`src/rtl/vga_timing_gen.sv`:
```
// vga_timing_gen: 640x480 scan counters, blanking, and one-cycle-registered VGA pin stage.
module vga_timing_gen #(
  parameter int H_ACTIVE = 640,
  parameter int H_FP     = 16,
  parameter int H_SYNC   = 96,
  parameter int H_BP     = 48,
  parameter int V_ACTIVE = 480,
  parameter int V_FP     = 10,
  parameter int V_SYNC   = 2,
  parameter int V_BP     = 33
) (
  input  logic       vga_clk,
  input  logic       reset_n,
  input  logic [3:0] pix_red,
  input  logic [3:0] pix_green,
  input  logic [3:0] pix_blue,
  output logic [9:0] DrawX,
  output logic [9:0] DrawY,
  output logic       blank,
  output logic       hs,
  output logic       vs,
  output logic [3:0] vga_r,
  output logic [3:0] vga_g,
  output logic [3:0] vga_b,
  output logic       frame_start,
  output logic [7:0] frame_count
);
  localparam logic [9:0] HT1 = 10'(H_ACTIVE + H_FP + H_SYNC + H_BP - 1);
  localparam logic [9:0] VT1 = 10'(V_ACTIVE + V_FP + V_SYNC + V_BP - 1);
  localparam logic [9:0] HA  = 10'(H_ACTIVE);
  localparam logic [9:0] VA  = 10'(V_ACTIVE);
  localparam logic [9:0] HSS = 10'(H_ACTIVE + H_FP);
  localparam logic [9:0] HSE = 10'(H_ACTIVE + H_FP + H_SYNC);
  localparam logic [9:0] VSS = 10'(V_ACTIVE + V_FP);
  localparam logic [9:0] VSE = 10'(V_ACTIVE + V_FP + V_SYNC);
  logic [9:0] hc_q, hc_d, vc_q, vc_d;
  logic       h_wrap, v_wrap, hs_raw, vs_raw;
  logic       hs_q, vs_q, fs_q;
  logic [3:0] r_q, g_q, b_q;
  logic [7:0] fc_q;
  always_comb begin
    h_wrap = hc_q == HT1;
    v_wrap = vc_q == VT1;
    hc_d   = h_wrap ? 10'd0 : hc_q + 10'd1;
    vc_d   = h_wrap ? (v_wrap ? 10'd0 : vc_q + 10'd1) : vc_q;
    blank  = (hc_q < HA) && (vc_q < VA);
    hs_raw = !((hc_q >= HSS) && (hc_q < HSE));
    vs_raw = !((vc_q >= VSS) && (vc_q < VSE));
  end
  // sync and colour share one register stage so the pins stay mutually aligned
  always_ff @(posedge vga_clk or negedge reset_n) begin
    if (!reset_n) begin
      hc_q <= '0;
      vc_q <= '0;
      hs_q <= 1'b1;
      vs_q <= 1'b1;
      r_q  <= '0;
      g_q  <= '0;
      b_q  <= '0;
      fs_q <= 1'b0;
      fc_q <= '0;
    end else begin
      hc_q <= hc_d;
      vc_q <= vc_d;
      hs_q <= hs_raw;
      vs_q <= vs_raw;
      r_q  <= blank ? pix_red   : 4'h0;
      g_q  <= blank ? pix_green : 4'h0;
      b_q  <= blank ? pix_blue  : 4'h0;
      fs_q <= h_wrap && v_wrap;
      fc_q <= fc_q + {7'd0, h_wrap && v_wrap};
    end
  end
  assign DrawX       = hc_q;
  assign DrawY       = vc_q;
  assign hs          = hs_q;
  assign vs          = vs_q;
  assign vga_r       = r_q;
  assign vga_g       = g_q;
  assign vga_b       = b_q;
  assign frame_start = fs_q;
  assign frame_count = fc_q;
endmodule

```
`config.mk`:
```
export PLATFORM = asap7
export DESIGN_NAME = vga_timing_gen
export DESIGN_NICKNAME = d
export VERILOG_FILES = /design/src/rtl/vga_timing_gen.sv
export SDC_FILE = /design/constraint.sdc
export NUM_CORES = 1
export LEC_CHECK = 0
export ABC_AREA = 1
export BUFFER_PORTS_ARGS = -buffer_cell BUFx2_ASAP7_75t_R
export CAP_MARGIN = 20
export CORE_MARGIN = 1
export CORE_UTILIZATION = 55
export CORNER = TC
export DETAILED_ROUTE_END_ITERATION = 7
export GPL_ROUTABILITY_DRIVEN = 0
export PLACE_DENSITY_LB_ADDON = 0.08
export SLEW_MARGIN = 5
export SYNTH_ARGS = -nofsm -noshare
export SYNTH_HDL_FRONTEND = slang
export SYNTH_SLANG_ARGS = --single-unit
```
`constraint.sdc`:
```
# times in ps, capacitances in fF
create_clock -name vga_clk -period 450 [get_ports vga_clk]
set_input_delay 22.5 -clock vga_clk [delete_from_list [all_inputs] [get_ports vga_clk]]
set_output_delay 22.5 -clock vga_clk [all_outputs]
set_load 1 [all_outputs]
```
# --- After elaboration in Yosys (flattened, before gate mapping) ---
# Index checks and enable logic that the tools add are counted.
classes:
  addsub: 3
  order_cmp: 6
  n_eq_ne: 2
  n_mux: 5
  reduce_logical: 6
ops:
  columns: ["operator", "n"]
  rows:
  - ["$add 10x1->10 const B", 2]
  - ["$eq 10x10->1 const B", 2]
  - ["$lt 10x10->1 const B", 2]
  - ["$lt 10x9->1 const B", 2]
  - ["$mux 10", 2]
  - ["$mux 4", 3]
  - ["$ge 10x10->1 const B", 1]
  - ["$ge 10x9->1 const B", 1]
  - ["$add 8x1->8", 1]
  - ["$logic_and 1x1->1", 4]
  - ["$logic_not 1->1", 2]
totals:
  regBits: 43
  output_inout_bits: 44
  wordCells: 31

# --- Depth between registers and ports, before layout ---
# Gate-level depths: netlist of the first run.
depth:
  ltp_word: 3
  depth_mapped: 9

# --- Least setup slack after synthesis of the first run ---
# No wires, ideal clock.
synth_path:
  path_type: "register to register"
  start: "register hc_q[0], in the netlist DrawX[0]"
  end: "register fc_q[1], in the netlist frame_count[1]"
  setup_time_ps: 19.1
  arrival_time_ps: 249.2
  required_time_ps: 430.9
  path_slack_ps: 181.8
  path_stages_with_launch: 7
  path_buffers: 0
  period_less_slack_ps: 268.2
  cell_sequence: "DFFASRHQNx1 > NOR2x2 > NAND3x2 > INVx4 > NAND2x2 > NOR3x1 > XOR2x2"
synth_between:
  elab_chain_len: 3
synth_rtl:
  columns: ["item", "line", "source"]
  rows:
  - ["from (decl)", "36", "logic [9:0] hc_q, hc_d, vc_q, vc_d;"]
  - ["from (signal assigned)", "53", "hc_q <= '0;"]
  - ["from (signal assigned)", "63", "hc_q <= hc_d;"]
  - ["$eq 10x10->1", "42", "h_wrap = hc_q == HT1;"]
  - ["$logic_and 1x1->1", "71", "fc_q <= fc_q + {7'd0, h_wrap && v_wrap};"]
  - ["$add 8x1->8", "71", null]
  - ["to (signal assigned)", "71", null]
  - ["to (decl)", "40", "logic [7:0] fc_q;"]
# Every way passes these cells.
# A chain may end at the register's enable or synchronous reset.

# --- Worst setup path in the final report of the first run ---
layout_path:
  start: "register vc_q[6], in the netlist DrawY[6]"
  end: "output blank"
layout_between:
  elab_chain_len: 2
layout_rtl:
  columns: ["item", "line", "source"]
  rows:
  - ["from (decl)", "36", null]
  - ["from (signal assigned)", "64", "vc_q <= vc_d;"]
  - ["$lt 10x9->1", "46", "blank = (hc_q < HA) && (vc_q < VA);"]
  - ["$logic_and 1x1->1", "46", null]
  - ["to (decl)", "19", "output logic blank,"]
# Every way passes these cells.

==> impl_metrics.json, run 1 <==
{
  "ys_ff_latch": 43,
  "path_class": "flip-flop to output port",
  "area_growth_pct": 30.7,
  "die_area_um2": 94.3,
  "row_count": 28,
  "cp_data_arrival_time_ps": 305,
  "cts.path.max_buffers": 2,
  "core_area_um2": 58.0,
  "syn_area_um2": 32.7,
  "layout_commonest_cell": "BUFx2",
  "cts_resized": 0,
  "io_buffers": 57,
  "cp_max_fo": 13,
  "cp-end-kind": "output port",
  "die_h_um": 9.71,
  "wl_per_cell_um": 1.39,
  "slew_viol_final": 0,
  "cts_made_buffers": 5,
  "whs_ps": 9.50,
  "setup_tns_ps": 0,
  "io_pins": 58,
  "path_clk_slew_ps": 43,
  "clock_skew_ps": 6.44,
  "antenna_left": 0,
  "routed_wl_um": 569,
  "globalRouteOverflowTotal": 0,
  "grt_pass1_wl_um": 974,
  "syn_avg_cell_area_um2": 0.147,
  "dr.pass1.iters": 3,
  "max_freq_mhz": 3050,
  "worstMarginPinSlew_ps": 192,
  "crit_path_start_kind": "flip-flop",
  "power.leakage_nw": 32.0,
  "max_slew_margin_pct": 39.9,
  "die_x_um": 9.71,
  "hold_class": "input port to flip-flop",
  "rsz0062_at_grt": "no",
  "num_vias": 2190,
  "drv_cap": 0,
  "ys_seq_area_share_pct": 49.8,
  "ys.warnings.count": 1,
  "fin_crit_sh_pct": 72.8,
  "synth_cell_types": 26,
  "synth_top_cell_by_area": "DFFASRHQNx1",
  "synth_top_area_share_pct": 49.8,
  "synthTopCellsByArea": "DFFASRHQNx1 50%, INVx1 6.2%, XOR2x2 5.4%, NAND3x1 4.9%, AND2x2 4.8%",
  "reg2reg_slack_ps": 155,
  "htreeDepth": 2,
  "clock-sinks": 43,
  "drive_above_1_share_pct": 38.9,
  "layout_common_cells": "87 x BUFx2, 46 x INVx1, 43 x DFFASRHQNx1, 43 x TIEHIx1",
  "period_minus_slack_ps": 327,
  "synthCells": 222,
  "setup_slack_ps": 123,
  "clockRootBuffer": "BUFx2",
  "grt.total_usage_pct": 7.86,
  "viasPerCell": 5.37,
  "grt_max_degree": 44,
  "first_iter_violations": 49,
  "power_density_mw_per_mm2": 3530,
  "setup_viol": 0,
  "status": "completed",
  "place_ws_ps": 165,
  "clk_latency_ps": 57,
  "nNetsFinal": 365,
  "drc": 0,
  "dpl.hpwl_um": 420,
  "tritoncts": "built",
  "antenna_cells": 0,
  "finalHoldViolations": 0,
  "cp.required_ps": 428,
  "start_util_pct": 56.4,
  "vdd_ir_drop_max_uv": 986,
  "grt_pass1_vias": 2139
}
[worst max-delay path, cell delays in order, from the launching register on]
cell         delay, ps
DFFASRHQNx1         86
OR3x1               48
NOR2x1              28
NOR2x1              47
BUFx2               37
[synthesized netlist by cell type, drive strengths merged]
cell	n
AOI21	5
NAND2	18
AOI211	1
TIEHI	1
AND2	18
AND4	1
NOR2	23
AOI22	2
AO21	7
OAI21	2
BUF	2
NOR3	4
NAND3	11
AND3	13
INV	55
XOR2	11
OR3	5
DFFASRHQN	43
[area by class of cell]
type	instances	area [um2]
Clock buffer	6	0.569
Clock inverter	2	0.175
Fill cell	307	15.2
Inverter	55	2.70
Multi-Input combinational cell	121	13.5
Sequential cell	43	16.3
Tap cell	56	1.63
Tie cell	43	1.88
Timing Repair Buffer	82	5.98
[routing by layer]
layer	wire, um	track usage (%)	vias up
M5	31	3.25	0
M1	-	-	876
M6	0	0	0
M4	48	2.70	39
M7	0	0	-
M2	211	17.0	1161
M3	277	15.6	114
[registers in the layout, summed over array words and instances (netlist names)]
signal and cells:
hs 1, frame_count 8, vga_g 4, DrawY 10
vs 1, frame_start 1, DrawX 10, vga_r 4
vga_b 4
[power breakdown]
group	internal, mW	total, mW	switching (mW)
Combinational	0.00721	0.0150	0.00773
Clock	0.0230	0.0618	0.0388
Sequential	0.0737	0.0741	0.000453
Total	0.104	0.151	0.0469
[through the flow]
| stage | cells | utilization, % | area, um2 | power (mW) |
|---|---|---|---|---|
| after CTS | 408 | 73.7 | 42.7 | 0.151 |
| after floorplan | 264 | - | 34.5 | 0.0821 |
| after global routing | 408 | 73.7 | 42.7 | 0.156 |
| final | 408 | 73.7 | 42.7 | 0.151 |
| after global placement | 375 | 69.3 | 40.2 | 0.0879 |
| after detailed placement | 375 | 69.3 | 40.2 | 0.0881 |
[final timing paths]
kind | startpoint | end | depth (start not counted)
max | DrawY[6] | blank | 4
min | pix_red[2] | vga_r[2] | 4
max reg2reg | DrawX[0] | frame_count[1] | 6
min reg2reg | frame_count[6] | frame_count[6] | 1
max in group asynchronous | reset_n | hs | 2
min in group asynchronous | reset_n | DrawY[7] | 2
[logic make-up after synthesis]
| logic type | after synthesis | synth area share, % |
|---|---|---|
| AO/OA/AOI/OAI | 17 | 5.80 |
| flip-flops | 43 | 49.8 |
| buffers and inverters | 57 | 8.74 |
| AND/OR/NAND/NOR | 93 | 30.1 |
| other | 1 | 0.134 |
| XOR/XNOR | 11 | 5.39 |
[what timing repair did]
item	CTS	global route
setup buffers	0	0
hold buffers	25	0
hold endpoints to repair	20	0
No activity file was read; power rests on OpenSTA's default activity.
==> run 2, diff against run 1 <==
--- a/config.mk
+++ b/config.mk
@@ -9,7 +9,7 @@
 export BUFFER_PORTS_ARGS = -buffer_cell BUFx2_ASAP7_75t_R
 export CAP_MARGIN = 20
 export CORE_MARGIN = 1
-export CORE_UTILIZATION = 55
+export CORE_UTILIZATION = 49
 export CORNER = TC
 export DETAILED_ROUTE_END_ITERATION = 7
 export GPL_ROUTABILITY_DRIVEN = 0
==> constraint.sdc (replaced) <==
# times in ps, capacitances in fF
create_clock -name vga_clk -period 260 [get_ports vga_clk]
set_input_delay 13 -clock vga_clk [delete_from_list [all_inputs] [get_ports vga_clk]]
set_output_delay 13 -clock vga_clk [all_outputs]
set_load 1 [all_outputs]
==> run 2 against run 1 <==
Compared with the run above: the run now ends with negative setup slack unresolved; cell count up 13%; worst setup slack worse by 130 ps; sequential share of layout area down 4.1 points.
==> impl_metrics.json, run 2 (synthesis gave the netlist of run 1 again) <==
{
  "status": "finished, violations left",
  "violations": "negative setup slack",
  "crit_chain": "BUFx3 -> OR3x1 -> NOR2x1 -> NOR2x2 -> BUFx3",
  "power.share.switching_pct": 30.6,
  "dr.pass1.iters": 3,
  "reg2regPathDepth": 10,
  "setup_viol": 6,
  "io_pins": 58,
  "power.leakage_nw": 42.5,
  "clk_latency_ps": 56,
  "crit_path_start_kind": "flip-flop",
  "grt_pass1_wl_mm": 1.08,
  "setup_tns_ps": -24.9,
  "setup_slack_ps": -5.35,
  "r2r-end": "frame_count[6]",
  "cp_max_fo": 6,
  "fin_crit_sh_pct": 102,
  "antenna_left": 0,
  "wl_per_cell_um": 1.42,
  "clockRootBuffer": "BUFx2",
  "period_minus_slack_ps": 265,
  "power_density_mw_per_mm2": 5520,
  "clock_skew_ps": 6.28,
  "grt.total_usage_pct": 8.28,
  "grt_max_degree": 24,
  "antenna_cells": 0,
  "cp-endpoint": "blank",
  "die_area_um2": 103,
  "vdd_ir_drop_max_uv": 2200,
  "io_buffers": 57,
  "seqPwrFrac_pct": 48.6,
  "cts_made_buffers": 5,
  "reg2reg_slack_ps": -5,
  "crit_family": "simple AND/OR/NAND/NOR gates",
  "slew_viol_final": 0,
  "max_freq_mhz": 3770,
  "max_stage_delay_ps": 68,
  "start_util_pct": 51.6,
  "final_util_pct": 75.4,
  "cp_data_arrival_time_ps": 252,
  "finalHoldViolations": 0,
  "path_class": "flip-flop to output port",
  "die_h_um": 10.2,
  "p_int_mw": 0.183,
  "cts.path.max_buffers": 2,
  "first_iter_violations": 42,
  "area_growth_pct": 46.3,
  "nNetsFinal": 414,
  "crit_start": "DrawY[5]",
  "globalRouteOverflowTotal": 0,
  "cp_num_cells": 5,
  "tritoncts": "built",
  "num_vias": 2417,
  "viasPerCell": 5.27,
  "cp-end-kind": "output port",
  "worstMarginPinSlew_ps": 110,
  "p_comb_share_pct": 10.8,
  "grt_pass1_vias": 2461,
  "layout_common_cells": "93 x BUFx2, 45 x INVx1, 43 x DFFASRHQNx1, 43 x TIEHIx1, 40 x BUFx3",
  "worst_path_most_repeated_cell": "BUFx3",
  "clock-sinks": 43,
  "die_x_um": 10.2,
  "slowest_stage": "DFFASRHQNx1",
  "core_area_um2": 63.4,
  "crit_buf_inv": 2,
  "power_frac_clock_pct": 40.6,
  "max_slew_margin_pct": 65.7,
  "cp.required_ps": 247,
  "dpl.hpwl_um": 477,
  "p_sw_mw": 0.0808,
  "path_clk_slew_ps": 40,
  "routed_wl_um": 652,
  "hold_class": "input port to flip-flop",
  "drc": 0,
  "fill_cells": 355,
  "htreeDepth": 2,
  "drv_cap": 0,
  "layout_commonest_cell": "BUFx2",
  "drive_above_1_share_pct": 48.4,
  "rsz0062_at_grt": "yes",
  "row_count": 29,
  "r2r_start": "DrawX[8]"
}
run 2: changes by cell type in the layout (fill, tap and decap cells not counted), sizes merged:
cell / delta
BUF: +50
INV: -1
run 2: final cells by class:
class	count	area [um2]	share of cell area, %
multi-input combinational	121	14.1	29.5
tap	58	1.69	3.54
clock buffer	7	0.642	1.34
clock inverter	1	0.0875	0.183
inverter	55	2.71	5.67
tie	43	1.88	3.93
sequential	43	16.3	34.1
timing repair buffer	131	10.4	21.8
run 2: metrics by stage:
step	instances	hold slack (ps)	instance area, um2	setup slack [ps]	power (mW)
floorplan	264	-13.7	34.7	-2.38	0.142
global placement	407	35.4	43.0	-0.427	0.153
detailed placement	407	35.8	43.0	-4.40	0.153
CTS	451	0.267	46.7	-7.65	0.264
global route	459	0.272	47.8	-18.4	0.273
finish	459	3.47	47.8	-5.35	0.264
run 2: worst min path at each step:
| stage | cells after the start | start | slack [ps] | end |
|---|---|---|---|---|
| 2_1_floorplan | 0 | reset_n | -14 | hs |
| 3_3_place_gp | 1 | reset_n | 35 | DrawY[5] |
| 3_5_place_dp | 1 | reset_n | 36 | DrawY[5] |
| 4_1_cts | 4 | pix_green[3] | 0.3 | vga_g[3] |
| 5_1_grt | 4 | pix_green[1] | 0.3 | vga_g[1] |
| 6_report | 4 | pix_green[1] | 3 | vga_g[1] |
run 2: repair_timing:
action	in CTS	in global routing
hold buffers	28	3
endpoints found under the hold margin	35	3
setup buffers	8	5
pin swaps	6	15
setup endpoints to repair	8	12
resized for setup	5	9
run 2: worst register-to-register path, stage by stage, from the launching register on:
cell and delay [ps]:
DFFASRHQNx1 70, BUFx3 25, NOR2x2 16, NAND2x2 13, NOR2x2 15, NAND2x2 19
BUFx6f 25, NOR3x2 14, BUFx6f 25, NAND3x1 11, AOI21x1 13
run 2: power by group through the flow:
| stage | clock network [mW] | registers [mW] | logic, mW |
|---|---|---|---|
| final | 0.107 | 0.128 | 0.0285 |
| after global routing | 0.114 | 0.128 | 0.0305 |
| after CTS | 0.108 | 0.128 | 0.0275 |
| after detailed placement | 0 | 0.133 | 0.0203 |
| after global placement | 0 | 0.133 | 0.0201 |
| after floorplan | 0 | 0.133 | 0.00904 |
run 2: metal layers:
metal | wire length (um) | global-route usage, % | share of wire, %
M4 | 70 | 3.14 | 11
M3 | 339 | 17.8 | 52
M6 | 0 | 0 | 0
M2 | 213 | 17.0 | 33
M7 | 0 | 0 | 0
M5 | 28 | 2.43 | 4.3
==> run 3, diff against run 2 <==
--- a/config.mk
+++ b/config.mk
@@ -14,6 +14,7 @@
 export DETAILED_ROUTE_END_ITERATION = 7
 export GPL_ROUTABILITY_DRIVEN = 0
 export PLACE_DENSITY_LB_ADDON = 0.08
+export SKIP_LAST_GASP = 1
 export SLEW_MARGIN = 5
 export SYNTH_ARGS = -nofsm -noshare
 export SYNTH_HDL_FRONTEND = slang
==> run 3 against run 2 <==
Compared with the run above: the flow still finishes with violations (negative setup slack); power about the same; cell count unchanged; critical path depth unchanged; via count about the same; register-to-register slack about the same; first-iteration DRC count unchanged; clock power about the same; clock skew unchanged; critical endpoint unchanged.
==> impl_metrics.json, run 3 (synthesis gave the netlist of run 1 again) <==
{
  "max_stage_delay_ps": 69,
  "p_comb_share_pct": 10.8,
  "max_slew_margin_pct": 65.7,
  "power.share.switching_pct": 30.6,
  "tritoncts": "built",
  "min_delay_path_depth": 4,
  "whs_ps": 3.47,
  "vdd_ir_drop_max_uv": 2200,
  "setup_slack_ps": -5.40,
  "multi_input_area_um2": 14.1,
  "die_area_um2": 103,
  "nNetsFinal": 414,
  "crit_chain": "BUFx3 -> OR3x1 -> NOR2x1 -> NOR2x2 -> BUFx3",
  "area_growth_pct": 46.3,
  "worst_path_most_repeated_cell": "BUFx3",
  "status": "finished, violations left",
  "fill_cells": 355,
  "die_h_um": 10.2,
  "path_clk_slew_ps": 40,
  "die_x_um": 10.2,
  "finalHoldViolations": 0,
  "clk_latency_ps": 56,
  "worstMarginPinSlew_ps": 110,
  "grt.total_usage_pct": 8.28,
  "cp_data_arrival_time_ps": 252,
  "row_count": 29,
  "power_frac_clock_pct": 40.6,
  "place_area_um2": 43.0,
  "cp_max_fo": 6,
  "regArea_um2": 16.3,
  "drive_above_1_share_pct": 48.4,
  "power.leakage_nw": 42.5,
  "reg2regPathDepth": 10,
  "layout_common_cells": "93 x BUFx2, 45 x INVx1, 43 x DFFASRHQNx1, 43 x TIEHIx1, 40 x BUFx3",
  "stdcell_area_um2": 47.8,
  "slowest_stage": "DFFASRHQNx1",
  "htreeDepth": 2,
  "place_ws_ps": -4.40,
  "power_density_mw_per_mm2": 5520,
  "start_util_pct": 51.6,
  "io_pins": 58,
  "path_class": "flip-flop to output port",
  "crit_path_start_kind": "flip-flop",
  "core_area_um2": 63.4,
  "drc": 0,
  "globalRouteOverflowTotal": 0,
  "dpl.hpwl_um": 477,
  "antenna_left": 0,
  "clock_skew_ps": 6.28,
  "wl_per_cell_um": 1.42,
  "setup_viol": 6,
  "num_vias": 2419,
  "max_freq_mhz": 3770,
  "slew_viol_final": 0,
  "layout_commonest_cell": "BUFx2",
  "r2r_start": "DrawX[8]",
  "grt_pass1_wl_mm": 1.08,
  "viasPerCell": 5.27,
  "cp-endpoint": "blank",
  "grt_max_degree": 24,
  "clockRootBuffer": "BUFx2",
  "grt_pass1_vias": 2461,
  "dr.pass1.iters": 3,
  "rsz0062_at_grt": "yes",
  "period_minus_slack_ps": 265,
  "crit_start": "DrawY[5]",
  "reg2reg_slack_ps": -5,
  "p_int_mw": 0.183,
  "cts_made_buffers": 5,
  "routed_wl_um": 652,
  "first_iter_violations": 42,
  "hold_class": "input port to flip-flop",
  "seqPwrFrac_pct": 48.6,
  "p_sw_mw": 0.0808,
  "io_buffers": 57,
  "cts.path.max_buffers": 2,
  "clock-sinks": 43,
  "cp-end-kind": "output port",
  "fin_crit_sh_pct": 102,
  "r2r-end": "frame_count[6]",
  "cp.required_ps": 247,
  "violations": "negative setup slack",
  "antenna_cells": 0,
  "drv_cap": 0
}
[run 3: layer usage]
metal  routed length [um]  GRT usage, %  up-vias
M7                      0             0        -
M6                      0             0        0
M5                     28          2.43        0
M4                     70          3.14       34
M3                    339          17.8      106
M2                    213          17.0     1306
M1                      -             -      973
[run 3: area by class of cell]
type                    count  area share, %
multi-input cells         121           29.5
inverters                  55           5.67
flip-flops and latches     43           34.1
well taps                  58           3.54
clock inverters             1          0.183
clock buffers               7           1.34
repair buffers            131           21.8
tie cells                  43           3.93
[run 3: critical path: cells and delay by family, from the launching register on]
| kind | cells | cell delay (ps) |
|---|---|---|
| flops | 1 | 69 |
| simple gates | 3 | 78 |
| buf+inv | 2 | 49 |
[run 3: through the flow]
stage | power (mW) | cells | util, % | TNS, ps
2_1_floorplan | 0.142 | 264 | - | -5.16
3_3_place_gp | 0.153 | 407 | 67.8 | -0.427
3_5_place_dp | 0.153 | 407 | 67.8 | -8.56
4_1_cts | 0.264 | 451 | 73.6 | -30.9
5_1_grt | 0.273 | 459 | 75.4 | -133
6_report | 0.264 | 459 | 75.4 | -24.9
[run 3: worst min path at each step]
| stage | from | end | slack, ps |
|---|---|---|---|
| 2_1_floorplan | reset_n | hs | -14 |
| 3_3_place_gp | reset_n | DrawY[5] | 35 |
| 3_5_place_dp | reset_n | DrawY[5] | 36 |
| 4_1_cts | pix_green[3] | vga_g[3] | 0.3 |
| 5_1_grt | pix_green[1] | vga_g[1] | 0.3 |
| 6_report | pix_green[1] | vga_g[1] | 3 |
[run 3: what timing repair did]
action,4_1_cts,5_1_grt
hold buffers,28,3
setup buffers,8,5
gates cloned,0,0
pin swaps,6,14
gates resized for setup,5,9
hold endpoints to repair,35,3
endpoints found under the setup margin,8,12
[run 3: power by group through the flow]
stage                     clock, mW  combinational [mW]  sequential (mW)
after global routing          0.114              0.0305            0.128
after detailed placement          0              0.0203            0.133
after global placement            0              0.0201            0.133
final                         0.107              0.0285            0.128
after CTS                     0.108              0.0275            0.128
after floorplan                   0             0.00904            0.133
